--- src/rtl/cntr_pkg.sv ---
// Shared types and defaults for the run-controlled bounded up-counter.
package cntr_pkg;

  localparam int WIDTH_DEF = 4;
  localparam int REP_W_DEF = 4;
  localparam int LO_DEF    = 0;
  localparam int HI_DEF    = 10;

  typedef enum logic [1:0] {
    IDLE  = 2'd0,
    RUN   = 2'd1,
    PAUSE = 2'd2,
    DONE  = 2'd3
  } state_t;

endpackage

--- src/rtl/cntr_core.sv ---
// Loadable up-counter that flags when it sits on the programmed upper bound.
import cntr_pkg::*;

module cntr_core #(
  parameter int WIDTH = WIDTH_DEF
) (
  input  logic             clk,
  input  logic             reset,
  input  logic             load,
  input  logic             en,
  input  logic [WIDTH-1:0] load_val,
  input  logic [WIDTH-1:0] hi,
  output logic [WIDTH-1:0] data,
  output logic             at_hi
);

  always_ff @(posedge clk) begin
    if (!reset) begin
      data <= '0;
    end else if (load) begin
      data <= load_val;
    end else if (en) begin
      data <= data + WIDTH'(1);
    end
  end

  // Equality against the bound means hi = all-ones never needs an overflow path.
  assign at_hi = (data == hi);

endmodule

--- src/rtl/cntr_run_ctrl.sv ---
// Run controller: sequences cntr_core through [lo..hi] for reps passes,
// with pause/abort, and reports wrap/done/err as one-cycle registered pulses.
//
// Handshake: start is a single-cycle request honoured only in IDLE; there is
// no ready/ack, acceptance is visible as busy rising, rejection as err.
import cntr_pkg::*;

module cntr_run_ctrl #(
  parameter int WIDTH = WIDTH_DEF,
  parameter int REP_W = REP_W_DEF
) (
  input  logic             clk,
  input  logic             reset,
  input  logic             start,
  input  logic             pause,
  input  logic             abort,
  input  logic [WIDTH-1:0] lo,
  input  logic [WIDTH-1:0] hi,
  input  logic [REP_W-1:0] reps,
  output logic [WIDTH-1:0] data,
  output logic             busy,
  output logic             wrap,
  output logic [REP_W-1:0] rep_cnt,
  output logic             done,
  output logic             err,
  output logic [1:0]       dbg_state
);

  state_t state, state_nx;

  logic [WIDTH-1:0] lo_l, hi_l;
  logic [REP_W-1:0] reps_l;

  logic             cfg_ok;
  logic             accept, reject, kill, counting, wrap_ev, last_pass;
  logic             core_load, core_en, at_hi;
  logic [WIDTH-1:0] load_val;
  logic [REP_W-1:0] rep_nx;
  logic             busy_nx, wrap_nx, done_nx, err_nx;

  assign cfg_ok    = (lo <= hi) && (reps != '0);
  // rep_cnt < reps_l during a run, so the increment cannot overflow REP_W.
  assign last_pass = ((rep_cnt + REP_W'(1)) == reps_l);
  assign dbg_state = state;

  cntr_core #(.WIDTH(WIDTH)) u_core (
    .clk      (clk),
    .reset    (reset),
    .load     (core_load),
    .en       (core_en),
    .load_val (load_val),
    .hi       (hi_l),
    .data     (data),
    .at_hi    (at_hi)
  );

  // State register
  always_ff @(posedge clk) begin
    if (!reset) begin
      state <= IDLE;
    end else begin
      state <= state_nx;
    end
  end

  // Next-state logic: abort beats pause beats counting
  always_comb begin
    state_nx = state;
    case (state)
      IDLE: begin
        if (start && cfg_ok) state_nx = RUN;
      end
      RUN: begin
        if (abort)                    state_nx = IDLE;
        else if (pause)               state_nx = PAUSE;
        else if (at_hi && last_pass)  state_nx = DONE;
      end
      PAUSE: begin
        if (abort)       state_nx = IDLE;
        else if (!pause) state_nx = RUN;
      end
      DONE: state_nx = IDLE;
      default: state_nx = IDLE;
    endcase
  end

  // Output/datapath control, evaluated for the upcoming edge
  always_comb begin
    accept    = (state == IDLE) && start && cfg_ok;
    reject    = (state == IDLE) && start && !cfg_ok;
    kill      = ((state == RUN) || (state == PAUSE)) && abort;
    counting  = (state == RUN) && !abort && !pause;
    wrap_ev   = counting && at_hi;
    core_en   = counting && !at_hi;
    // The final wrap leaves data parked on hi, so only non-final wraps reload.
    core_load = accept || kill || (wrap_ev && !last_pass);

    if (accept)    load_val = lo;
    else if (kill) load_val = '0;
    else           load_val = lo_l;

    rep_nx = rep_cnt;
    if (accept || kill) rep_nx = '0;
    else if (wrap_ev)   rep_nx = rep_cnt + REP_W'(1);

    busy_nx = (state_nx == RUN) || (state_nx == PAUSE);
    wrap_nx = wrap_ev;
    done_nx = (state == DONE);
    err_nx  = reject;
  end

  always_ff @(posedge clk) begin
    if (!reset) begin
      lo_l    <= '0;
      hi_l    <= '0;
      reps_l  <= '0;
      rep_cnt <= '0;
      busy    <= 1'b0;
      wrap    <= 1'b0;
      done    <= 1'b0;
      err     <= 1'b0;
    end else begin
      if (accept) begin
        lo_l   <= lo;
        hi_l   <= hi;
        reps_l <= reps;
      end
      rep_cnt <= rep_nx;
      busy    <= busy_nx;
      wrap    <= wrap_nx;
      done    <= done_nx;
      err     <= err_nx;
    end
  end

endmodule

--- config.mk ---
export PLATFORM = asap7
export DESIGN_NAME = cntr_run_ctrl
export DESIGN_NICKNAME = d
export VERILOG_FILES = /design/src/rtl/cntr_pkg.sv /design/src/rtl/cntr_core.sv /design/src/rtl/cntr_run_ctrl.sv
export SDC_FILE = /design/constraint.sdc
export NUM_CORES = 1
export LEC_CHECK = 0
export BUFFER_PORTS_ARGS = -buffer_cell BUFx2_ASAP7_75t_R
export CAP_MARGIN = 10
export CORE_UTILIZATION = 45
export CORNER = TC
export DETAILED_ROUTE_END_ITERATION = 8
export GPL_ROUTABILITY_DRIVEN = 0
export PLACE_DENSITY = 0.7
export SLEW_MARGIN = 20
export SYNTH_ARGS = -nofsm -noshare
export SYNTH_HDL_FRONTEND = slang
export SYNTH_HIERARCHICAL = 1
export SYNTH_MINIMUM_KEEP_SIZE = 0
export SYNTH_SLANG_ARGS = --single-unit
--- constraint.sdc ---
# times in ps, capacitances in fF
create_clock -name clk -period 340 [get_ports clk]
set_clock_uncertainty 5 [all_clocks]
set_input_delay 17 -clock clk [delete_from_list [all_inputs] [get_ports clk]]
set_output_delay 17 -clock clk [all_outputs]
set_load 2 [all_outputs]
* After elaboration in Yosys (flattened, before gate mapping)
Index checks and enable logic that the tools add are counted.
** Storage, ports and cells
- Bits in registers :: 26
- Output and inout bits :: 14
- Logic and storage cells :: 57
** Cells by class
- Add/subtract/negate cells :: 2
- $lt $le $gt $ge :: 1
- Equal/unequal tests :: 7
- Mux-type cells :: 11
- Bitwise gates (word level) :: 1
- Reduce and logical (&&, ||, !) cells :: 25
** Operators with widths (count)
- 2-to-1 mux 4 bit :: 4
- logical AND 1 bit :: 12
- 2-to-1 mux 2 bit :: 6
- adder 4 x 1 -> 4 bit (second input constant) :: 2
- equality test 4 bit :: 2
- one-hot mux 2 bit (4 select lines) :: 1
- equality test 2 bit (second input constant) :: 3
- zero test 1 bit :: 5
- equality test 2 x 1 -> 1 bit (second input constant) :: 2
- less-or-equal comparator 4 bit :: 1
- logical OR 1 bit :: 4
- nonzero test 4 bit :: 1
- zero test 2 bit :: 1
- nonzero test 2 bit :: 1
- OR reduction 2 bit :: 1
- inverter 1 bit :: 1

* Longest topological paths before layout
Gate-level depths: netlist (run 1).
- Word-level depth :: 9
- Gate-level depth with buffers :: 10
- Gate-level depth less buffers :: 10

* Hierarchy
Netlist (run 1), hierarchy kept.
** Modules (own cells, without submodules)
- cntr_run_ctrl :: times used 1, cells an instance 135, area an instance 17.423 um^2, seq. area each 6.415 um^2
- cntr_core :: times used 1, cells an instance 37, area an instance 4.607 um^2, seq. area each 1.166 um^2

* Worst setup path before layout (run 1)
No wires, ideal clock.
- Path type :: register to register
- From :: register u_core.data[0]
- To :: register u_core.data[3]
- Setup time :: 6.4 ps
- Data arrival time :: 330.7 ps
- Slack :: -2.1 ps
- Stages on the path, launching flop included :: 11
- Path buffers :: 1
- Cell sequence :: DFFHQNx1 BUFx6f XOR2x2 AND4x1 AND4x1 NAND2x1 OA211x2 INVx1 INVx1 AND5x1 AO221x1
** Between the ends
- Word-level cells in the longest chain between the ends :: 5
- Elaborated cells on any way between the ends :: 10
- Those cells by class :: add/sub (1); eq/ne (1); mux (2); reduce/logical (6)
** Ends and longest elaborated chain
- from (decl) :: RTL line cntr_core.sv:13 : output logic [WIDTH-1:0] data,
- from (signal assigned) :: RTL line cntr_core.sv:21 : data <= load_val;
- from (signal assigned) :: RTL line cntr_core.sv:23 : data <= data + WIDTH'(1);
- equality test 4 bit * :: RTL line cntr_core.sv:28 : assign at_hi = (data == hi);
- named net at_hi :: RTL line cntr_run_ctrl.sv:36 : logic core_load, core_en, at_hi;
- logical AND 1 bit * :: RTL line cntr_run_ctrl.sv:93 : wrap_ev = counting && at_hi;
- logical AND 1 bit * :: RTL line cntr_run_ctrl.sv:96 : core_load = accept || kill || (wrap_ev && !last_pass);
- logical OR 1 bit * :: RTL line cntr_run_ctrl.sv:96
- named net core_load :: RTL line cntr_run_ctrl.sv:36
- 2-to-1 mux 4 bit / nonzero test 2 bit (equally long branches)
The timed path passes the listed nets; every way through them passes the cells marked *. The select of a mux whose other input is x is not followed.
A chain may end at the register's enable or synchronous reset.

* Worst setup path after layout (run 1)
- From :: register u_core.data[3]
- To :: register u_core.data[3]
Same word-level chain as after synthesis.

==> results of run 1 <==
## flip-flops by register name, indices dropped and copies added (netlist names)
| register | cells |
|---|---|
| lo_l | 4 |
| err | 1 |
| reps_l | 4 |
| wrap | 1 |
| done | 1 |
| u_core/data | 4 |
| busy | 1 |
| hi_l | 4 |
| rep_cnt | 4 |
| dbg_state | 2 |
## area by class of cell
class / instances / area share [%]
Inverter: 32 / 5.34
Clock buffer: 4 / 1.23
Timing Repair Buffer: 53 / 14.8
Multi-Input combinational cell: 108 / 45.5
Tap cell: 50 / 5.34
Sequential cell: 26 / 27.8
## tightest hold or removal path: stages
cell	delay (ps)
BUFx2	15
BUFx2	18
OA211x2	30
## power groups by stage
stage / Clock [mW] / Combinational (mW) / Sequential [mW]
final: 0.0422 / 0.0634 / 0.103
after global routing: 0.0452 / 0.0660 / 0.104
after CTS: 0.0434 / 0.0635 / 0.103
after detailed placement: 0 / 0.0602 / 0.108
after global placement: 0 / 0.0594 / 0.108
after floorplan: 0 / 0.0478 / 0.108
## metrics by stage
stage / worst slack, ps / util, %
final: 9.59 / 58.0
after global routing: 0.321 / 58.0
after detailed placement: 12.4 / 54.6
after global placement: 19.5 / 54.6
after floorplan: 11.5 / -
after CTS: 7.97 / 57.8
## synthesized netlist by cell type (all sizes together), types with 2 or more instances
| master | n | area (sq um) |
|---|---|---|
| AO22 | 2 | 0.262 |
| NAND2 | 10 | 0.933 |
| XOR2 | 7 | 1.12 |
| AND3 | 5 | 0.787 |
| AO211 | 2 | 0.467 |
| NOR2 | 4 | 0.350 |
| BUF | 6 | 0.583 |
| AND5 | 2 | 0.233 |
| AOI21 | 2 | 0.233 |
| OR3 | 4 | 0.350 |
| DFFHQN | 26 | 7.58 |
| INV | 32 | 1.44 |
| AO21 | 11 | 0.962 |
| OA21 | 7 | 0.714 |
| XNOR2 | 5 | 0.816 |
| OAI21 | 4 | 0.467 |
| AND2 | 11 | 0.962 |
| OA211 | 13 | 1.52 |
| AND4 | 6 | 0.612 |
| OR4 | 5 | 0.510 |
## timing repair
action,in CTS,in global routing
setup endpoints to repair,0,1
setup buffers,0,1
hold buffers,16,0
endpoints found under the hold margin,14,0
## cells by family (layout without fill, tap and decap cells)
logic type	count (synthesis)	after routing
compound gates	46	46
fa+ha+maj	1	1
xor+xnor	12	12
buf+inv	38	89
simple gates	49	49
flops	26	26
## metal layers
layer	track usage (%)	wire length, um
M7	0	0
M4	2.15	39
M5	2.53	14
M2	14.2	165
M6	0	0
M3	13.1	192
## cell usage in the layout, fill, tap and decap left out
cell	count
AND4x1	6
AND5x1	2
AOI221x1	1
OA22x2	1
AO211x2	2
OA21x2	7
BUFx6f	1
INVx2	4
OAI21x1	4
AOI21x1	2
OR4x1	5
NAND2x1	9
INVx1	28
BUFx2	49
AND3x1	2
BUFx4f	1
NAND2x2	1
OR5x1	1
XNOR2x1	1
AND3x4	3
OR2x2	1
MAJx2	1
AO32x1	1
OA211x2	13
AO221x1	1
AO21x1	11
DFFHQNx1	26
AO22x1	2
XOR2x2	7
AND2x2	11
NOR2x1	4
OR3x1	4
AO222x2	1
XNOR2x2	4
BUFx3	6
## worst min-delay path by stage
stage | from | end
after floorplan | reset | u_core/data[1]$_SDFFE_PN0P_
after global placement | start | err$_SDFF_PN0_
after detailed placement | start | err$_SDFF_PN0_
after CTS | reps[0] | reps_l[0]$_SDFFE_PN0P_
after global routing | reps[0] | reps_l[0]$_SDFFE_PN0P_
final | reps[0] | reps_l[0]$_SDFFE_PN0P_
==> results.txt, run 1 <==
* Reg-to-reg critical path endpoint: u_core/data[3]$_SDFFE_PN0P_
- Global routing consumed, over all layers together, ~6.6% of the routing resources.
- Net switching is a little under 30% of the power.
- Cell with the largest stage delay on the worst path: DFFHQNx1
- Crit share post-route: a little over nine tenths
- Number of hold violations in the final report: 0
- Sequential cell area: ~7.6 sq um
* Synthesized netlist cell count: 172
- Boundary pin count: 31
* Largest net degree at the start of global routing: 27
- The initial utilization of the core area, before any placement, comes to approximately 47%.
- Max capacitance violation total: 0
* Quantity of gates resized following cts: 0
* Maximum frequency from static timing analysis: around 3.0 GHz
* CTS clk-pin slew, worst paths: between 40 and 50 ps
* Critical path destination: u_core/data[3]$_SDFFE_PN0P_
- Routed wire per std cell: approximately 1.5 um
- The design draws ~0.21 mW.
* Worst supply voltage drop on vdd: between 0.0015 and 0.002 V
* Overall die width: between 8 and 9 um
- The flow ran to the end, and the final reports show no timing, DRC or antenna violations.
* Die height: ~9.0 um
- Counting every net in the synthesized netlist gives around 190.
* Pwr dens: roughly 7700 mW/mm^2
- Vias per cell: 6.10
- Register-to-Register Path Depth: 9
- In this run the remaining antenna-violating nets after routing total 0.
* Worst skew pair latency: a little over 50 ps
- Number of standard-cell rows in the floorplan: 25
- Clock buffer depth: 2
* Required @ worst endpoint: ~400 ps
* Actual transition at the worst max-transition pin: ~83 ps
* Number of nets in the layout: 241
* CTS tree: built
* # DRC: 0
- Worst Hold Margin: 3.07 ps
* Register bit count reported by yosys: 26
- Count of vias placed by the detailed router: around 1700
* Cell depth of the worst hold path: 3
* Reg power frac: 49.5%
* Net switching power of the design: a little over 0.06 mW
- The tree is rooted in a BUFx2.
- RR Startpoint: u_core/data[3]$_SDFFE_PN0P_
- The critical path goes through XOR2x2 > AND4x1 > AND4x1 > NAND2x1 > OA211x2 > INVx2 > INVx1 > AND5x1 > AO221x1.
* Leading register cell type out of synthesis: DFFHQNx1
- The worst setup path is of the flip-flop to flip-flop kind.
- Area share of and/or/nand/nor cells after synthesis: 22.4%
- After the first detailed-routing iteration, the DRC count stood at 36.
- Most common cell type on the critical path: AND4x1
- Counting flops with an async set or reset pin after synthesis yields a share of 0%.
* Slowest stage delay, CP: 74 ps
* Wire length after detailed routing: around 410 um
* Stages on the worst setup path: 9
- The setup check on the worst reg-to-reg path leaves a slack of approximately 9.6 ps.
- Detailed-placement wirelength estimate: between 300 and 400 um
* Area of combinational cells with multiple inputs: between 10 and 15 sq um
* Worst slew margin relative to its limit: roughly 74%
* Static leakage: about 24 nW
* Wire length of the first global-routing pass: a little under 700 um
* Setup Viol. Count Final: 0
- Power Internal: around 0.15 mW
- Area fraction in compound gates after synthesis: 24.6%
- Together, buffers and inverters on the worst path number 2.
* Number of warning messages in the yosys log: 33
* Number of sinks handled by clock tree synthesis: 26
- The post-route netlist has about 51% of its cells at a drive strength greater than 1.
- Final instance area: approximately 27 sq um
- STA classifies the critical path endpoint as a flip-flop.
* Mean post-synth cell area: ~0.13 sq um
- Counting the buffers created by CTS gives 3.
* Core box area: ~47 sq um
- In this run the cell area measured after placement is 25.7 sq um.
- Startpoint class of the critical path: flip-flop
- Summed over all failing endpoints, the final setup total negative slack is 0 ps.
- After Yosys synthesis, full adders, half adders and majority gates account for less than 1% of the synthesized area.
- The max-slew violation count is 0.
- For the worst setup path, the data arrival time is roughly 380 ps.
- Power share of the combinational group: slightly above 30%
- Count of placed standard cells including taps: roughly 250
- Along the worst path, the maximum fanout reaches 7.
- On the critical path the largest part of the delay comes from simple AND/OR/NAND/NOR gates.
- After global routing the overflow that remains totals 0.
* Unique masters post-synth: 33
* Largest family of logic cells by synthesized area: compound AO/OA/AOI/OAI gates
- Setup repair after global routing left no endpoint under its margin.
- The via count of the first global-routing pass came to 1608.
- The synthesized netlist devotes 8.80% of its cell area to XOR and XNOR gates.
- Relative area change from synthesis to final layout: 23.8%
- Summing the sequential cell areas from Yosys gives about a third of the chip area.
- Port Buffers: 30
- The worst hold path belongs to the class primary input to flip-flop.
- Number of fillers in the final layout: between 200 and 300
- Pre-Repair DR Iteration Count: 3
- Worst setup startpoint: u_core/data[3]$_SDFFE_PN0P_
* Clock group share of total power: 20.2%
- The worst path needs around 330 ps of the cycle, external delays included.
- Post-Syn Area: 22.0 sq um
- The die covers around 81 sq um.
- The number of antenna diodes in the final layout is 0.
* H-tree levels: 1
- Non-filler cells, final: between 200 and 300
No activity file was read; power rests on OpenSTA's default activity.
==> run 2: changes to the inputs <==
- PLACE_DENSITY: 0.7 -> 0.68
- clock period: 340 -> 420 ps (I/O delays scaled with it)
==> run 2 against run 1 <==
Die area did not move; cell area shrank 2.0%; power decreased by 21%; combinational power is 23% lower; fmax fell by 8.2%; largest cell class unchanged.
==> results.txt, run 2 (synthesized netlist as in run 1, its figures left out) <==
- Status: finished clean (unchanged)
* Clock buffer depth: 2 (unchanged)
- The maximum vdd ir drop was 0.00135 V (was 0.00190 V).
- The average routed wire per standard cell was 1.50 um (was 1.51 um).
* Max capacitance violation total: 0 (unchanged)
* Root cell of the clock tree: BUFx2 (unchanged)
- Endpoint class of the critical path: flip-flop (unchanged)
* Initial core utilization: 46.9% (unchanged)
- The total power density per cell area was 6210 mW/mm^2 (was 7660 mW/mm^2).
- The via density per instance is 6.05 (was 6.10).
- Number of standard-cell rows in the floorplan: 25 (unchanged)
- CTS tree: built (unchanged)
- The detailed-route via count is 1622 (was 1666).
- The number of I/O pins came to 31 (unchanged).
- Largest net degree at the start of global routing: 30 (was 27)
- The wire length on M4 is 31 um (was 39 um).
- Residual overflow from global routing: 0 (unchanged)
* Maximum frequency from static timing analysis: 2.78 GHz (was 3.03 GHz)
* Wire length after detailed routing: 403 um (was 411 um)
- The end of the worst hold path is done$_SDFF_PN0_ (was reps_l[0]$_SDFFE_PN0P_).
- Die height: 9.00 um (unchanged)
- The data required time at the worst endpoint came to 475 ps (was 392 ps).
- Wire length of the first global-routing pass: 681 um (was 683 um)
- The maximum fanout encountered on the critical timing path was 7 (unchanged).
- Routed length on M2: 173 um (was 165 um)
- Post-layout minimum cycle time: 360 ps (was 330 ps)
- The number of CTS-inserted buffers is 3 (unchanged).
- Port Buffers: 30 (unchanged)
- The critical path arrival came to 414 ps (was 382 ps).
- The area of the placeable core came to 47.0 sq um (unchanged).
* Unrepaired setup endpoints after global routing: false (unchanged)
- Post-route setup TNS: 0 ps (unchanged)
- The area of all sequential standard cells came to 7.58 sq um (unchanged).
* Relative area change from synthesis to final layout: 21.3% (was 23.8%)
* Count of placed standard cells including taps: 248 (was 252)
- Number of nets in the layout: 236 (was 241)
- The most common library cell in the layout ignoring fill and taps is BUFx2 (unchanged).
- The via count of the first global-routing pass came to 1573 (was 1608).
- The non-filler instance count after layout is 268 (was 273).
- The worst flop-to-flop path endpoint is u_core/data[3]$_SDFFE_PN0P_ (unchanged).
- The remaining routing DRC violations is 0 (unchanged).
- Final setup slack of the worst path: 60.2 ps (was 9.59 ps)
- The flop-to-flop setup slack was 60 ps (was 10 ps).
* Overall die area: 80.9 sq um (unchanged)
- CTS clk-pin slew, worst paths: 50 ps (was 45 ps)
- Worst setup startpoint: u_core/data[1]$_SDFFE_PN0P_ (was u_core/data[3]$_SDFFE_PN0P_)
- Actual transition at the worst max-transition pin: 86.3 ps (was 82.6 ps)
- The path type of the worst setup path was flip-flop to flip-flop (unchanged).
- Detailed-placement wirelength estimate: 313 um (was 321 um)
- Cell depth of the worst hold path: 2 (was 3)
- Initial DRC count: 20 (was 36)
* Crit share post-route: 85.7% (was 97.2%)
- The M3 wirelength from detailed routing came to 185 um (was 192 um).
- The chip width is 9.00 um (unchanged).
* Static leakage: 23.3 nW (was 24.4 nW)
* Antenna cells: 0 (unchanged)
- The number of endpoints with negative hold slack in the final report is 0 (unchanged).
- Worst slew margin relative to its limit: 73.0% (was 74.2%)
- Pre-Repair DR Iteration Count: 4 (was 3)
- The hold path startpoint was reset (was reps[0]).
- The type of the worst min-delay path is primary input to flip-flop (unchanged).
- The total area of multi-input combinational cells is 12.4 sq um (unchanged).
* Register-to-Register Path Depth: 9 (unchanged)
- Worst skew pair latency: 53 ps (was 51 ps)
- Quantity of gates resized following cts: 0 (unchanged)
* Routed Antenna Nets: 0 (unchanged)
* Share of post-route cells with drive strength above 1: 49.1% (was 50.7%)
* Slew Viols, Final: 0 (unchanged)
- The count of fill cells added during filler insertion is 254 (was 251).
- Number of sinks handled by clock tree synthesis: 26 (unchanged)
- The post-placement worst setup slack is 61.1 ps (was 12.4 ps).
* Startpoint class of the critical path: flip-flop (unchanged)
- The global-route usage over all layers was 6.59% (was 6.57%).
- The setup-violating endpoint count in the final report came to 0 (unchanged).
- RR Startpoint: u_core/data[1]$_SDFFE_PN0P_ (was u_core/data[3]$_SDFFE_PN0P_)
* Commonest non-fill, non-tap cells in the layout: BUFx2, INVx1, DFFHQNx1 (unchanged)
* Post-CTS setup buffer count: 0 (unchanged)
- The deepest level of the CTS H-tree came to 1 (unchanged).
==> run 2: worst max path at each step <==
stage / slack, ps / to
2_1_floorplan: 78 / u_core/data[3]$_SDFFE_PN0P_
4_1_cts: 61 / u_core/data[3]$_SDFFE_PN0P_
3_3_place_gp: 68 / u_core/data[3]$_SDFFE_PN0P_
6_report: 60 / u_core/data[3]$_SDFFE_PN0P_
3_5_place_dp: 61 / u_core/data[3]$_SDFFE_PN0P_
5_1_grt: 49 / u_core/data[3]$_SDFFE_PN0P_
==> run 2: critical path: stages, from the launching register on <==
cell and delay (ps):
DFFHQNx1 79, XOR2x2 42, AND4x1 31, AND4x1 45, NAND2x1 18, OA211x2 34, INVx1 27, INVx1 27
AND5x1 28, AO221x1 30
==> run 2: area by class of cell <==
type,count,share of cell area [%]
clock buffer,3,0.818
clock inverter,1,0.273
multi-input combinational,108,46.5
sequential,26,28.4
timing repair buffer,48,13.2
tap,50,5.46
inverter,32,5.40
==> run 2: stage by stage <==
stage	util, %	hold slack (ps)	total power [mW]	cell area (sq um)
2_1_floorplan	-	18.1	0.126	22.0
3_3_place_gp	53.7	44.8	0.134	25.3
3_5_place_dp	53.7	44.8	0.134	25.3
4_1_cts	56.8	4.55	0.166	26.7
5_1_grt	56.8	4.84	0.170	26.7
6_report	56.8	4.13	0.166	26.7
==> run 2: per-layer routing <==
layer / global-route usage, % / vias up / part of all wire [%]
M1: - / 681 / -
M2: 15.3 / 841 / 43
M3: 12.6 / 84 / 46
M4: 2.05 / 16 / 7.7
M5: 2.20 / 0 / 3.0
M6: 0 / 0 / 0
M7: 0 / - / 0
==> run 2: repair_timing <==
item,4_1_cts,5_1_grt
hold buffers,16,0
hold endpoints to repair,14,0
setup endpoints to repair,0,0
==> run 2: power by group <==
part,internal (mW),switching (mW),leakage [nW]
Clock,0.00852,0.0243,0.281
Combinational,0.0268,0.0222,17.2
Sequential,0.0800,0.00430,5.79
Total,0.115,0.0507,23.3
==> run 3: changes to the inputs <==
- CORE_UTILIZATION: 45 -> 60
- PLACE_DENSITY: 0.68 -> 0.86
==> run 3 against run 2 <==
Non-clock buffer count fell by 1; wire length is 1.5% higher; final cell count is 3.0% lower; clock-buffer cell count did not move; register-to-register slack about the same; die area decreased by 20%; cell area shrank 1.2%.
==> results.txt, run 3 (synthesized netlist as in run 1, its figures left out) <==
* Status: finished clean (unchanged)
- The CTS sink count is 26 (unchanged).
- The most common library cell in the layout ignoring fill and taps is BUFx2 (unchanged).
- Maximum frequency from static timing analysis: 2.78 GHz (about the same)
- Count of vias placed by the detailed router: 1648 (was 1622)
- Largest net degree at the start of global routing: 30 (unchanged)
- The max-slew violation count is 0 (unchanged).
- The floorplan die height is 8.06 um (was 9.00 um).
* Slowest stage delay, CP: 79 ps (about the same)
* Vias per cell: 6.34 (was 6.05)
- Post-CTS setup buffer count: 0 (unchanged)
- Startpoint class of the critical path: flip-flop (unchanged)
- The category of cells accounting for the largest share of critical-path delay was simple AND/OR/NAND/NOR gates (unchanged).
- Unrepaired setup endpoints after global routing: false (unchanged)
* Routed wire per std cell: 1.57 um (was 1.50 um)
- The number of max-cap violations came to 0 (unchanged).
* Core box area: 35.6 sq um (was 47.0 sq um)
* Number of hold violations in the final report: 0 (unchanged)
* # DRC: 0 (unchanged)
- The relative slew slack was 72.4% (was 73.0%).
- Wire length after detailed routing: 409 um (was 403 um)
- Clock buffer count from CTS: 3 (unchanged)
- Post-route setup TNS: 0 ps (unchanged)
- The setup-violating endpoint count in the final report is 0 (unchanged).
* Fin util: 74.2% (was 56.8%)
- Maximum fanout along the worst path: 7 (unchanged)
* CTS clk-pin slew, worst paths: 45 ps (was 50 ps)
* Worst Path Buf+Inv: 2 (unchanged)
* Hold WC Path Type: primary input to flip-flop (unchanged)
* Quantity of gates resized following cts: 0 (unchanged)
* Post-layout minimum cycle time: 360 ps (about the same)
* Placement-stage cell area: 25.1 sq um (was 25.3 sq um)
- Routed Antenna Nets: 0 (unchanged)
- The antenna diode count is 0 (unchanged).
- Initial DRC count: 44 (was 20)
* Number of standard-cell rows in the floorplan: 22 (was 25)
* Static leakage: 23.2 nW (was 23.3 nW)
- The total power density per cell area was 6160 mW/mm^2 (was 6210 mW/mm^2).
- The path type of the worst setup path is flip-flop to flip-flop (unchanged).
* Overall power of the completed layout: 0.163 mW (was 0.166 mW)
- The first-pass iteration count of the detailed router was 2 (was 4).
- The final clock period utilization by the worst path was 85.8% (was 85.7%).
- H-tree levels: 1 (unchanged)
- Relative area change from synthesis to final layout: 19.9% (was 21.3%)
- The slowest cell on the critical path was DFFHQNx1 (unchanged).
* Required @ worst endpoint: 472 ps (was 475 ps)
- RR Startpoint: u_core/data[1]$_SDFFE_PN0P_ (unchanged)
- Start point of the worst hold path: start (was reset)
- Initial core utilization: 61.9% (was 46.9%)
* Worst setup startpoint: u_core/data[1]$_SDFFE_PN0P_ (unchanged)
- Actual transition at the worst max-transition pin: 88.4 ps (was 86.3 ps)
* Wire length of the first global-routing pass: 712 um (was 681 um)
* Worst supply voltage drop on vdd: 0.00225 V (was 0.00135 V)
- The CTS tree was built (unchanged).
* CTS Hold Bufs: 15 (was 16)
- The layout cell share with drive strength beyond 1 came to 48.6% (was 49.1%).
* Detailed-placement wirelength estimate: 310 um (was 313 um)
- The area of the die was 64.9 sq um (was 80.9 sq um).
- The overflow left after global routing came to 0 (unchanged).
- The worst-case hold slack was 1.17 ps (was 4.13 ps).
- Vias in the first global route: 1621 (was 1573)
* Crit path DAT: 412 ps (was 414 ps)
* Overall die width: 8.06 um (was 9.00 um)
- Port Buffers: 30 (unchanged)
- The type of destination of the critical path is a flip-flop (unchanged).
* Combined global-route utilization of all metal layers: 8.28% (was 6.59%)
- Commonest non-fill, non-tap cells in the layout: BUFx2, INVx1, DFFHQNx1 (unchanged)
* Worst skew pair latency: 52 ps (was 53 ps)
- Number of nets in the layout: 235 (was 236)
* Final instance area: 26.4 sq um (was 26.7 sq um)
- Series of cell instances along the critical path: XOR2x2 > AND4x1 > AND4x1 > NAND2x1 > OA211x2 > INVx1 > INVx1 > AND2x2 > AO32x1 (was XOR2x2 > AND4x1 > AND4x1 > NAND2x1 > OA211x2 > INVx1 > INVx1 > AND5x1 > AO221x1).
- Clock buffer depth: 2 (unchanged)
* Root cell of the clock tree: BUFx2 (unchanged)
- The number of I/O pins was 31 (unchanged).
==> run 3: cell count changes in the layout (fill, tap and decap cells not counted), sizes merged <==
| cell | before | now |
|---|---|---|
| BUF | 51 | 50 |
| INV | 33 | 32 |
==> run 3: through the flow <==
stage,setup WS (ps),instances
global route,49.6,260
floorplan,77.9,172
global placement,69.3,242
detailed placement,61.2,242
finish,59.7,260
CTS,60.7,260
==> run 3: worst register-to-register path, delay by kind of cell, from the launching register on <==
family	cells	stage delay, ps
and+or+nand+nor	4	122
DFF	1	79
AOI/OAI and AO/OA	2	65
buffers and inverters	2	54
xor gates and xnor gates	1	42
==> run 3: worst paths after layout <==
check / end / slack [ps] / cells past startpoint
max: u_core/data[2]$_SDFFE_PN0P_ / 60 / 9
min: err$_SDFF_PN0_ / 1 / 3
max reg2reg: u_core/data[2]$_SDFFE_PN0P_ / 60 / 9
min reg2reg: err$_SDFF_PN0_ / 73 / 1
==> run 3: metal layers <==
metal / routed length, um / part of all wire (%) / vias to the layer above / global-route usage, %
M7: 0 / 0 / - / 0
M6: 0 / 0 / 0 / 0
M5: 14 / 3.4 / 0 / 2.71
M4: 30 / 7.3 / 18 / 2.58
M3: 209 / 51 / 93 / 17.6
M2: 154 / 38 / 859 / 17.2
M1: - / - / 678 / -
==> run 3: layout make-up <==
cell class              instances  area, sq um
repair buffers                 47         3.46
well taps                      44         1.28
flip-flops and latches         26         7.58
fillers                       184         9.20
multi-input cells             108         12.4
clock buffers                   3        0.219
inverters                      32         1.44
==> run 3: where the power goes <==
part	internal (mW)	switching, mW
sequential	0.0800	0.00427
clock	0.00753	0.0219
combinational	0.0267	0.0223
total	0.114	0.0485
